==> src/rtl/spi_cmd_master_if.sv <==
// Host-side command and read-response interface of spi_cmd_master.
interface spi_cmd_master_if;
  logic       cmd_valid;
  logic       cmd_ready;
  logic [1:0] cmd_type;
  logic [7:0] cmd_data;
  logic       rd_valid;
  logic [7:0] rd_data;
  logic       busy;

  // Host: issues commands and consumes read responses.
  modport master (
    output cmd_valid, cmd_type, cmd_data,
    input  cmd_ready, rd_valid, rd_data, busy
  );

  // Command engine: accepts commands and returns read data.
  modport slave (
    input  cmd_valid, cmd_type, cmd_data,
    output cmd_ready, rd_valid, rd_data, busy
  );
endinterface

==> src/rtl/spi_cmd_master.sv <==
// Serialises host RAM commands into SS_n/MOSI frames for the clk-synchronous
// SPI slave and captures the MISO byte returned by read-data commands.
module spi_cmd_master #(
  parameter int unsigned RD_LAT  = 1,  // cycles from last MOSI bit to first MISO sample (0..7)
  parameter int unsigned GAP_CYC = 1   // minimum SS_n-high cycles between frames (1..15)
) (
  input  logic            clk,
  input  logic            rst_n,
  spi_cmd_master_if.slave host,
  output logic            SS_n,
  output logic            MOSI,
  input  logic            MISO
);

  typedef enum logic [2:0] {
    IDLE, SETUP, SEL, SHIFT, RD_WAIT, RD_SHIFT, GAP
  } state_t;

  localparam logic [3:0] RD_LAT_M1 = (RD_LAT > 0) ? 4'(RD_LAT - 1) : 4'd0;
  localparam logic [3:0] GAP_M1    = 4'(GAP_CYC - 1);
  localparam logic [3:0] W_MSB     = 4'd9;
  localparam logic [3:0] RX_MSB    = 4'd7;

  state_t     state, next_state;
  logic [3:0] cnt, next_cnt;      // down-counter shared by all timed states
  logic [9:0] w;                  // latched {cmd_type, cmd_data}
  logic [6:0] rx_sr;              // first seven MISO samples, oldest at the top
  logic       accept;
  logic       rd_done;
  logic       frame_next;
  logic       mosi_next;

  logic       cmd_ready_q;
  logic       busy_q;
  logic       rd_valid_q;
  logic [7:0] rd_data_q;

  assign host.cmd_ready = cmd_ready_q;
  assign host.busy      = busy_q;
  assign host.rd_valid  = rd_valid_q;
  assign host.rd_data   = rd_data_q;

  // cmd_ready is only ever high in IDLE, so this is the IDLE-only accept.
  assign accept  = (state == IDLE) && cmd_ready_q && host.cmd_valid;
  assign rd_done = (state == RD_SHIFT) && (cnt == 4'd0);

  // Next-state and frame-position logic.
  always_comb begin
    // NOTE: every signal gets a default first so no path can infer a latch.
    next_state = state;
    next_cnt   = cnt;
    unique case (state)
      IDLE: begin
        if (accept) begin
          next_state = SETUP;
          next_cnt   = 4'd0;
        end
      end
      SETUP: next_state = SEL;
      SEL: begin
        next_state = SHIFT;
        next_cnt   = W_MSB;
      end
      SHIFT: begin
        if (cnt != 4'd0) begin
          next_cnt = cnt - 4'd1;
        end else if (w[9:8] == 2'b11) begin
          if (RD_LAT > 0) begin
            next_state = RD_WAIT;
            next_cnt   = RD_LAT_M1;
          end else begin
            next_state = RD_SHIFT;
            next_cnt   = RX_MSB;
          end
        end else begin
          next_state = GAP;
          next_cnt   = GAP_M1;
        end
      end
      RD_WAIT: begin
        if (cnt != 4'd0) begin
          next_cnt = cnt - 4'd1;
        end else begin
          next_state = RD_SHIFT;
          next_cnt   = RX_MSB;
        end
      end
      RD_SHIFT: begin
        if (cnt != 4'd0) begin
          next_cnt = cnt - 4'd1;
        end else begin
          next_state = GAP;
          next_cnt   = GAP_M1;
        end
      end
      GAP: begin
        if (cnt != 4'd0) next_cnt = cnt - 4'd1;
        else             next_state = IDLE;
      end
      default: begin
        next_state = IDLE;
        next_cnt   = 4'd0;
      end
    endcase
  end

  // Pin values for the coming cycle, so SS_n/MOSI can be registered.
  always_comb begin
    frame_next = next_state inside {SETUP, SEL, SHIFT, RD_WAIT, RD_SHIFT};
    mosi_next  = 1'b0;
    if (next_state == SEL)        mosi_next = w[9];
    else if (next_state == SHIFT) mosi_next = w[next_cnt];
  end

  // State, counter and command word registers.
  always_ff @(posedge clk or negedge rst_n) begin
    if (!rst_n) begin
      state <= IDLE;
      cnt   <= 4'd0;
      w     <= 10'd0;
      rx_sr <= 7'd0;
    end else begin
      // NOTE: sequential state uses non-blocking assignments so every
      // register updates from the same pre-edge values.
      state <= next_state;
      cnt   <= next_cnt;
      if (accept)             w     <= {host.cmd_type, host.cmd_data};
      if (state == RD_SHIFT)  rx_sr <= {rx_sr[5:0], MISO};
    end
  end

  // Registered outputs; reset aborts any frame and releases SS_n at once.
  always_ff @(posedge clk or negedge rst_n) begin
    if (!rst_n) begin
      SS_n        <= 1'b1;
      MOSI        <= 1'b0;
      cmd_ready_q <= 1'b0;
      busy_q      <= 1'b0;
      rd_valid_q  <= 1'b0;
      rd_data_q   <= 8'h00;
    end else begin
      SS_n        <= ~frame_next;
      MOSI        <= mosi_next;
      cmd_ready_q <= (next_state == IDLE);
      busy_q      <= (next_state != IDLE);
      rd_valid_q  <= rd_done;
      if (rd_done) rd_data_q <= {rx_sr, MISO};
    end
  end

endmodule

==> src/flat_wrapper.sv <==
// flat-port wrapper written by rule: the top's interface ports become plain ports
module spi_cmd_master_flat 
#(
  parameter int unsigned RD_LAT  = 1,                                                          
  parameter int unsigned GAP_CYC = 1                                                     
)
  (clk, rst_n, SS_n, MOSI, MISO, host_cmd_valid, host_cmd_type, host_cmd_data, host_cmd_ready, host_rd_valid, host_rd_data, host_busy);
  spi_cmd_master_if host_i ();
  input  logic clk;
  input  logic rst_n;
  output logic SS_n;
  output logic MOSI;
  input  logic MISO;
  input wire logic [$bits(host_i.cmd_valid)-1:0] host_cmd_valid;
  input wire logic [$bits(host_i.cmd_type)-1:0] host_cmd_type;
  input wire logic [$bits(host_i.cmd_data)-1:0] host_cmd_data;
  output wire logic [$bits(host_i.cmd_ready)-1:0] host_cmd_ready;
  output wire logic [$bits(host_i.rd_valid)-1:0] host_rd_valid;
  output wire logic [$bits(host_i.rd_data)-1:0] host_rd_data;
  output wire logic [$bits(host_i.busy)-1:0] host_busy;
  assign host_i.cmd_valid = host_cmd_valid;
  assign host_i.cmd_type = host_cmd_type;
  assign host_i.cmd_data = host_cmd_data;
  assign host_cmd_ready = host_i.cmd_ready;
  assign host_rd_valid = host_i.rd_valid;
  assign host_rd_data = host_i.rd_data;
  assign host_busy = host_i.busy;
  spi_cmd_master #(.RD_LAT(RD_LAT), .GAP_CYC(GAP_CYC)) u_core (.clk(clk), .rst_n(rst_n), .host(host_i), .SS_n(SS_n), .MOSI(MOSI), .MISO(MISO));
endmodule
==> config.mk <==
export PLATFORM = ihp-sg13g2
export DESIGN_NAME = spi_cmd_master_flat
export DESIGN_NICKNAME = d
export VERILOG_FILES = /design/src/rtl/spi_cmd_master_if.sv /design/src/rtl/spi_cmd_master.sv /design/src/flat_wrapper.sv
export SDC_FILE = /design/constraint.sdc
export NUM_CORES = 1
export LEC_CHECK = 0
export ABC_AREA = 1
export CORE_AREA = 17 17 90 93
export DETAILED_ROUTE_END_ITERATION = 10
export DIE_AREA = 0 0 107 110
export DONT_BUFFER_PORTS = 1
export GPL_TIMING_DRIVEN = 0
export MAX_ROUTING_LAYER = Metal4
export PLACE_DENSITY = 0.88
export SLEW_MARGIN = 25
export SYNTH_ARGS = -nofsm -noshare
export SYNTH_HDL_FRONTEND = slang
export SYNTH_SLANG_ARGS = --single-unit
export TNS_END_PERCENT = 10
==> constraint.sdc <==
create_clock -name clk -period 4.1 [get_ports clk]
set_clock_uncertainty 0.15 [all_clocks]
set_input_delay 0.205 -clock clk [delete_from_list [all_inputs] [get_ports clk]]
set_output_delay 0.205 -clock clk [all_outputs]
set_load 0.01 [all_outputs]
==> impl_metrics.yaml, run 1 <==
status:
  status: "finished, final reports clean"
detailed_routing:
  drt-wirelength-per-cell_um: 27.3
  dr.pass1.iters: 4
  route.detailed.drc: 0
  ant_nets: 0
  routed_wl_um: 5700
  vias: 1417
  post_drt_via_cell_ratio: 6.78
  drt_iter0_drc: 106
global_routing:
  grt_pass1_wl_um: 9030
  antenna_found_initial: 0
  grt_max_degree: 38
  globalRouteOverflowTotal: 0
  grt_usage_pct: 9.66
  grt_pass1_vias: 1344
floorplanning:
  row_count: 19
  start_util_pct: 59.0
  die_height_um: 110
  dieArea_sq_um: 11800
  core_sq_um: 5210
  io_pins: 27
  die_width_um: 107
  taps: 0
synth:
  ys_ff_latch: 37
  synthCells: 176
  synthesis.nets: 190
  ys_types: 23
  synth-seq-area-share_pct: 59.0
  yosys_warnings: 1
  netlist_area_sq_um: 3070
  synth.avg_cell_area_sq_um: 17.5
  synthFlopType: "dfrbpq_1"
place:
  portBuffers: 0
  dpl_worst_slack_ns: 2.56
  dp_hpwl_um: 3710
  place_inst: 179
  gp_congestion: 0.580
worst_setup_path:
  cp.required_ns: 4.05
  critPathCaptureType: "register"
  startpoint_type: "register"
  worstPathMaxFanout: 8
  r2r-start: "u_core.state[1]"
  critPathArrivalTime_ns: 1.60
  worstReg2RegEnd: "u_core.MOSI"
  r2r_cells: 13
  worst-setup-path-type: "register to register"
  regToRegSetupSlack_ns: 2.45
final_layout:
  final_common_cell: "dfrbpq_1"
  diodes: 0
  final.fill_count: 225
  drive_gt1_share_pct: 9.09
  nNetsFinal: 222
  final_cell_mix: "dfrbpq_1 (37), inv_1 (27), nand2_1 (21)"
  areaGrowthSynthToFinish_pct: 13.3
  fin_cells: 209
clocking:
  cts_made_buffers: 9
  insertion_delay_ns: 0.22
  cts_resized: 0
  htreeDepth: 3
  cts_setup_buffers: 0
  clkTransAtPathRegs_ns: 0.04
  max-clock-path-buffers: 2
  cts_tree: "done"
  cts_sinks: 37
  root_buffer: "buf_4"
timing:
  min_period_over_period_pct: 40.1
  drv_fanout: 0
  finalMaxSlewViolations: 0
  worst_pin_slew_ns: 0.245
  relSlewSlack_pct: 90.2
  fin_tns_setup_ns: 0
  hold_viol_final: 0
  finalSetupViolations: 0
  layout_setup_ws_ns: 2.45
  rsz0062_at_grt: "no"
  fin_crit_ns: 1.65
  max_freq_mhz: 608
pwr:
  ir_worst_vdd_mv: 3.16
  power-per-cell-area_nw_per_um2: 374
  power_mw: 1.30
  p_leak_nw: 134
min_path:
  hp-class: "register to register"
  hold_depth: 2
  hold_end: "u_core.rx_sr[2]"
  hp-start: "u_core.rx_sr[2]"
run:
  drv_cap: 0
==> where the power goes <==
group	switching (mW)	internal, mW
Combinational	0.227	0.156
Sequential	0.0683	0.682
Clock	0.0856	0.0827
Total	0.381	0.921
==> final cells by class <==
cell class,instances,area [sq um],share of cell area (%)
Buffer,4,36.3,1.04
Inverter,26,149,4.28
Clock buffer,9,131,3.75
Sequential cell,37,1810,52.1
Clock inverter,3,16.3,0.469
Multi-Input combinational cell,109,1070,30.9
Timing Repair Buffer,21,261,7.51
==> how the worst max path moves through the flow <==
stage | start | end | slack (ns) | cells after the start
final | u_core.state[1] | u_core.MOSI | 2.45 | 13
after global routing | u_core.state[1] | u_core.MOSI | 2.31 | 12
after CTS | u_core.state[1] | u_core.MOSI | 2.55 | 13
after detailed placement | u_core.state[1] | u_core.MOSI | 2.56 | 13
after global placement | u_core.state[1] | u_core.MOSI | 2.60 | 13
after floorplan | u_core.state[1] | u_core.MOSI | 2.75 | 11
==> state kept, by name (all words and copies together), names as in the netlist, 3 cells and up <==
name	cells
u_core.w	10
u_core.cnt	4
u_core.rx_sr	7
u_core.host.rd_data	8
u_core.state	3
==> worst max-delay path, cell delays in order, from the launching register on <==
cell      delay [ns]
dfrbpq_1        0.26
inv_4           0.05
nand3_1         0.05
buf_4           0.12
nand3_1         0.13
nand3b_1        0.15
nand2_2         0.13
nand2b_1        0.09
nand3_1         0.08
nand3_1         0.05
nand3_1         0.08
nand2_1         0.05
nand2_1         0.08
nand2_1         0.05
==> metrics by stage <==
step	cell area [sq um]	hold slack, ns	utilization (%)
3_5_place_dp	3090	0.135	59.4
5_1_grt	3480	0.160	66.9
4_1_cts	3440	0.146	66.0
3_3_place_gp	3070	0.128	59.0
2_1_floorplan	3070	0.117	-
6_report	3480	0.144	66.9
==> logic make-up (layout without fill, tap and decap cells) <==
logic type | Yosys count | count (layout) | synth area share (%)
simple gates | 72 | 72 | 20.5
flops | 37 | 37 | 59.0
buf+inv | 30 | 63 | 6.02
compound gates | 25 | 25 | 7.50
mux | 11 | 11 | 6.50
xor+xnor | 1 | 1 | 0.473
==> synth_stat cells (4+ instances only) <==
library cell | instances | area share (%)
dfrbpq_1 | 37 | 59
a21oi_1 | 11 | 3.2
o21ai_1 | 13 | 3.8
nand3b_1 | 4 | 1.7
nand3_1 | 13 | 3.8
nand2_1 | 21 | 5.0
inv_1 | 24 | 4.3
nor2_1 | 12 | 2.8
mux2_1 | 11 | 6.5
nand2b_1 | 6 | 1.8
==> metal layers <==
layer,routed length (um),vias up,GRT usage [%]
Metal5,0,-,-
Metal4,388,0,0.277
Metal3,2080,69,9.35
Metal2,3230,674,19.4
Metal1,-,674,-
==> repair_timing <==
| action | in CTS | in global routing |
|---|---|---|
| setup endpoints to repair | 0 | 0 |
| hold buffers | 12 | 0 |
| endpoints found under the hold margin | 49 | 0 |
Power figures use the tool's default switching activity.
==> run 2: changes to the inputs <==
--- a/config.mk
+++ b/config.mk
@@ -5,10 +5,10 @@
 export SDC_FILE = /design/constraint.sdc
 export NUM_CORES = 1
 export LEC_CHECK = 0
-export ABC_AREA = 1
-export CORE_AREA = 17 17 90 93
+export ABC_AREA = 0
+export CORE_AREA = 17 17 109 89
 export DETAILED_ROUTE_END_ITERATION = 10
-export DIE_AREA = 0 0 107 110
+export DIE_AREA = 0 0 126 106
 export DONT_BUFFER_PORTS = 1
 export GPL_TIMING_DRIVEN = 0
 export MAX_ROUTING_LAYER = Metal4
==> constraint.sdc (replaced) <==
create_clock -name clk -period 1.7 [get_ports clk]
set_clock_uncertainty 0.15 [all_clocks]
set_input_delay 0.085 -clock clk [delete_from_list [all_inputs] [get_ports clk]]
set_output_delay 0.085 -clock clk [all_outputs]
set_load 0.01 [all_outputs]
==> impl_metrics.yaml, run 2 <==
status:
  status: "finished, final reports clean"
detailed_routing:
  drt_iter0_drc: 127
  vias: 1693
  routed_wl_um: 6900
  route.detailed.drc: 0
  ant_nets: 0
  post_drt_via_cell_ratio: 6.85
  dr.pass1.iters: 4
  drt-wirelength-per-cell_um: 27.9
global_routing:
  grt_pass1_vias: 1660
  grt_max_degree: 38
  antenna_found_initial: 0
  grt_pass1_wl_um: 10700
  grt_usage_pct: 10.3
  globalRouteOverflowTotal: 0
place:
  placed_area_sq_um: 3770
  gp_congestion: 0.579
  dp_hpwl_um: 4760
  dpl_worst_slack_ns: -0.186
  place_inst: 218
  portBuffers: 0
clocking:
  cts_sinks: 37
  clkTransAtPathRegs_ns: 0.05
  cts_tree: "done"
  cts_setup_buffers: 0
  htreeDepth: 3
  max-clock-path-buffers: 2
  insertion_delay_ns: 0.23
  root_buffer: "buf_4"
  cts_made_buffers: 9
worst_setup_path:
  critPathCaptureType: "register"
  worst-setup-path-type: "register to register"
  slowest_delay_ns: 0.24
  worstPathMaxFanout: 8
  regToRegSetupSlack_ns: 0.08
  crit_slowest_cell: "dfrbpq_1"
  r2r_cells: 9
  r2r-start: "u_core.state[2]"
  crit_path_cell_trace: "buf_4 > buf_1 > buf_1 > buf_2 > nand3_1 > a221oi_1 > nand3b_1 > a22oi_1 > a22oi_1"
  cp.required_ns: 1.64
  critPathArrivalTime_ns: 1.57
  worstReg2RegEnd: "u_core.MOSI"
  startpoint_type: "register"
pwr:
  ir_worst_vdd_mv: 4.36
  p_leak_nw: 156
  power-per-cell-area_nw_per_um2: 806
final_layout:
  max_flop_register: "u_core.w"
  final_cell_mix: "dfrbpq_1 (37), mux2_1 (26), inv_1 (18)"
  final_common_cell: "dfrbpq_1"
  largest_reg_flops: 10
  drive_gt1_share_pct: 12.6
  diodes: 0
  final_util_pct: 66.9
  fin_cells: 247
  nNetsFinal: 260
  fin_area_sq_um: 4170
  areaGrowthSynthToFinish_pct: 13.0
synth:
  netlist_area_sq_um: 3700
  ys_top_cells_by_area: "dfrbpq_1 (49%), mux2_1 (13%), o21ai_1 (3.2%), a221oi_1 (3.1%), a21oi_1 (2.5%)"
  synthesis.nets: 222
  yosys_warnings: 1
  synthMostInstantiatedCell: "dfrbpq_1"
  synth-seq-area-share_pct: 49.0
  synthTopCellsByCount: "dfrbpq_1 (37), mux2_1 (26), inv_1 (15), o21ai_1 (13), nand2_1 (12)"
  synthFlopType: "dfrbpq_1"
  synth_top_area_share_pct: 49.0
  post-synth-top-area-cell: "dfrbpq_1"
  ys_types: 33
  synth.avg_cell_area_sq_um: 17.8
  ys_ff_latch: 37
  synthCells: 208
timing:
  finalSetupViolations: 0
  fin_crit_ns: 1.62
  hold_viol_final: 0
  worst_pin_slew_ns: 0.378
  fin_tns_setup_ns: 0
  drv_fanout: 0
  layout_setup_ws_ns: 0.0772
  max_freq_mhz: 616
  relSlewSlack_pct: 84.9
  finalMaxSlewViolations: 0
  min_period_over_period_pct: 95.5
floorplanning:
  die_width_um: 126
  io_pins: 27
  dieArea_sq_um: 13400
  row_count: 18
  taps: 0
  die_height_um: 106
  start_util_pct: 59.2
  core_sq_um: 6240
min_path:
  hp-start: "host_cmd_valid"
  hold_end: "u_core.cnt[1]"
  hold_depth: 4
  hp-class: "input pin to register"
run:
  drv_cap: 0
run 2: kinds of logic (layout without fill, tap and decap cells):
group | count (synthesis) | in the layout | share of synthesized area, %
DFF | 37 | 37 | 49.0
and+or+nand+nor | 70 | 70 | 18.1
buffers and inverters | 31 | 70 | 7.07
AOI/OAI and AO/OA | 42 | 42 | 12.2
xor gates and xnor gates | 2 | 2 | 0.786
muxes | 26 | 26 | 12.8
run 2: final cells by class:
type / count / area, sq um
Clock buffer: 9 / 131
Inverter: 16 / 88.9
Sequential cell: 37 / 1810
Timing Repair Buffer: 28 / 332
Multi-Input combinational cell: 140 / 1620
Buffer: 14 / 171
Fill cell: 289 / 2060
Clock inverter: 3 / 16.3
run 2: timing repair:
item                                    in CTS  in global routing
gates resized for setup                      3                  6
hold buffers                                12                  0
endpoints found under the setup margin       8                  9
endpoints found under the hold margin       49                  0
run 2: metrics by stage:
stage                     power (mW)  hold slack, ns
after detailed placement        2.90          0.0453
after CTS                       3.33         0.00584
after floorplan                 2.59          0.0320
final                           3.36          0.0111
after global routing            3.57         0.00177
after global placement          2.79          0.0456
run 2: report_power, final:
group | total (mW) | switching, mW | internal (mW)
logic | 1.29 | 0.716 | 0.578
registers | 1.67 | 0.120 | 1.55
clock network | 0.403 | 0.204 | 0.199
run 2: worst max path at each step:
stage | slack, ns | from | end
final | 0.08 | u_core.state[2] | u_core.MOSI
after global routing | -0.03 | u_core.state[0] | u_core.host.rd_data[0]
after CTS | 0.03 | u_core.state[0] | u_core.host.rd_data[0]
after detailed placement | -0.19 | u_core.state[0] | u_core.host.rd_data[1]
after global placement | 0.28 | u_core.state[2] | u_core.MOSI
after floorplan | 0.43 | u_core.cnt[0] | u_core.MOSI
run 2: layer usage:
layer	vias to the layer above	routed length, um	GRT usage [%]
Metal1	848	-	-
Metal2	789	3450	18.8
Metal3	56	3140	11.6
Metal4	0	301	0.110
Metal5	-	0	-
run 2: critical path, delay by kind of cell, from the launching register on:
kind | cells | cell delay (ns)
flip-flops | 1 | 0.24
AND/OR/NAND/NOR | 2 | 0.20
AO/OA/AOI/OAI | 3 | 0.36
buffers and inverters | 4 | 0.53
==> run 3: changes to the inputs <==
--- a/config.mk
+++ b/config.mk
@@ -6,13 +6,14 @@
 export NUM_CORES = 1
 export LEC_CHECK = 0
 export ABC_AREA = 0
-export CORE_AREA = 17 17 109 89
+export CORE_AREA = 17 17 123 100
 export DETAILED_ROUTE_END_ITERATION = 10
-export DIE_AREA = 0 0 126 106
+export DIE_AREA = 0 0 140 117
 export DONT_BUFFER_PORTS = 1
 export GPL_TIMING_DRIVEN = 0
 export MAX_ROUTING_LAYER = Metal4
-export PLACE_DENSITY = 0.88
+export PLACE_DENSITY = 0.71
+export REMOVE_ABC_BUFFERS = 1
 export SLEW_MARGIN = 25
 export SYNTH_ARGS = -nofsm -noshare
 export SYNTH_HDL_FRONTEND = slang
==> impl_metrics.yaml, run 3 (synthesis gave the netlist of run 2 again) <==
status:
  status: "finished, final reports clean"
timing:
  finalSetupViolations: 0
  relSlewSlack_pct: 88.3
  rsz0062_at_grt: "yes"
  hold_viol_final: 0
  min_period_over_period_pct: 94.6
  worst_pin_slew_ns: 0.293
  fin_crit_ns: 1.61
  max_freq_mhz: 622
  drv_fanout: 0
  finalMaxSlewViolations: 0
final_layout:
  drive_gt1_share_pct: 9.05
  areaGrowthSynthToFinish_pct: 10.2
  final_cell_mix: "dfrbpq_1 (37), mux2_1 (26), buf_1 (20)"
  max_flop_register: "u_core.w"
  final_util_pct: 48.6
  largest_reg_flops: 10
  final_common_cell: "dfrbpq_1"
  diodes: 0
  fin_area_sq_um: 4070
  nNetsFinal: 256
global_routing:
  grt_max_degree: 38
  grt_usage_pct: 7.53
  grt_pass1_vias: 1622
  globalRouteOverflowTotal: 0
  grt_pass1_wl_um: 9960
  antenna_found_initial: 0
pwr:
  p_comb_share_pct: 36.0
  seqPwrFrac_pct: 51.7
  ir_worst_vdd_mv: 6.01
  clkPwrFrac_pct: 12.2
  power-per-cell-area_nw_per_um2: 795
  p_sw_uw: 993
  p_leak_nw: 292
  swShare_pct: 30.6
  intPower_mw: 2.25
detailed_routing:
  drt_iter0_drc: 89
  routed_wl_um: 6300
  post_drt_via_cell_ratio: 6.53
  drt-wirelength-per-cell_um: 25.9
  ant_nets: 0
  dr.pass1.iters: 4
  route.detailed.drc: 0
  vias: 1586
worst_setup_path:
  startpoint_type: "register"
  worst-setup-path-type: "register to register"
  path_buf_inv: 4
  worstReg2RegEnd: "u_core.MOSI"
  critPathCaptureType: "register"
  path_common_cell: "a221oi_1"
  r2r_cells: 9
  slowest_delay_ns: 0.17
  crit_path_cell_trace: "buf_1 > buf_4 > inv_2 > a221oi_1 > o21ai_1 > buf_2 > a221oi_1 > a21o_1 > a22oi_1"
  worstPathMaxFanout: 8
  crit_slowest_cell: "dfrbpq_1"
  cp.required_ns: 1.65
  r2r-start: "u_core.state[1]"
  crit_family: "compound AO/OA/AOI/OAI gates"
  critPathArrivalTime_ns: 1.56
  regToRegSetupSlack_ns: 0.09
floorplanning:
  die_width_um: 140
  start_util_pct: 44.1
  dieArea_sq_um: 16400
  row_count: 21
  io_pins: 27
  taps: 0
  die_height_um: 117
  core_sq_um: 8380
place:
  placed_area_sq_um: 3630
  gp_congestion: 0.572
  portBuffers: 0
  dp_hpwl_um: 4460
clocking:
  htreeDepth: 3
  root_buffer: "buf_4"
  cts_sinks: 37
  cts_made_buffers: 9
  clkTransAtPathRegs_ns: 0.04
  max-clock-path-buffers: 2
  cts_tree: "done"
  insertion_delay_ns: 0.22
min_path:
  hold_end: "u_core.cnt[1]"
  hp-start: "host_cmd_valid"
  hp-class: "input pin to register"
  hold_depth: 4
run:
  drv_cap: 0
-- run 3: cell types whose count changed in the layout (fill, tap and decap cells not counted) --
cell,previous run,this run
and2_1,5,6
and2_2,1,0
buf_1,15,20
buf_2,7,5
buf_4,15,10
buf_8,2,0
inv_1,18,17
inv_2,1,2
-- run 3: final cells by class --
cell class | instances | area [sq um]
clock buffers | 9 | 131
clock inverters | 3 | 16.3
fillers | 475 | 4310
inverters | 16 | 90.7
multi-input cells | 140 | 1620
flip-flops and latches | 37 | 1810
repair buffers | 38 | 401
-- run 3: timing repair --
item                                    CTS  global route
resized for setup                         3             5
setup buffers                             1             4
hold endpoints to repair                 49             0
hold buffers                             12             0
pin swaps                                 1             2
endpoints found under the setup margin   10            10
-- run 3: worst max-delay path by stage --
stage | start | endpoint | slack (ns) | cells past startpoint
floorplan | u_core.state[1] | u_core.host.rd_data[0] | -0.03 | 4
global placement | u_core.state[1] | u_core.host.rd_data[1] | -0.43 | 4
detailed placement | u_core.state[1] | u_core.host.rd_data[0] | -0.25 | 7
CTS | u_core.state[1] | u_core.MOSI | 0.02 | 9
global route | u_core.state[1] | u_core.MOSI | -0.03 | 9
finish | u_core.state[1] | u_core.MOSI | 0.09 | 9
-- run 3: power groups by stage --
stage	Clock, mW	Sequential (mW)	Combinational (mW)
2_1_floorplan	0	1.74	0.732
3_3_place_gp	0	1.81	0.872
3_5_place_dp	0	1.69	1.08
4_1_cts	0.405	1.68	1.12
5_1_grt	0.440	1.70	1.30
6_report	0.396	1.68	1.17
-- run 3: worst min-delay path, cell delays in order --
cell and delay (ns):
nand3b_1 0.04, and3_1 0.13, a21oi_2 0.05, inv_2 0.04
-- run 3: stage by stage --
step / setup WS [ns] / setup TNS, ns / hold WS [ns] / power (mW) / instances
global placement: -0.429 / -4.06 / 0.0482 / 2.68 / 193
finish: 0.0910 / 0 / 0.0399 / 3.24 / 243
CTS: 0.0229 / 0 / 0.0220 / 3.20 / 233
global route: -0.0277 / -0.0277 / 0.0281 / 3.44 / 243
detailed placement: -0.254 / -1.89 / 0.0458 / 2.77 / 208
floorplan: -0.0295 / -0.236 / 0.0320 / 2.47 / 193
-- run 3: routing by layer --
metal | wire, um | GRT usage (%) | up-vias
Metal1 | - | - | 845
Metal2 | 3030 | 12.5 | 705
Metal3 | 3070 | 9.48 | 36
Metal4 | 198 | 0 | 0
Metal5 | 0 | - | -
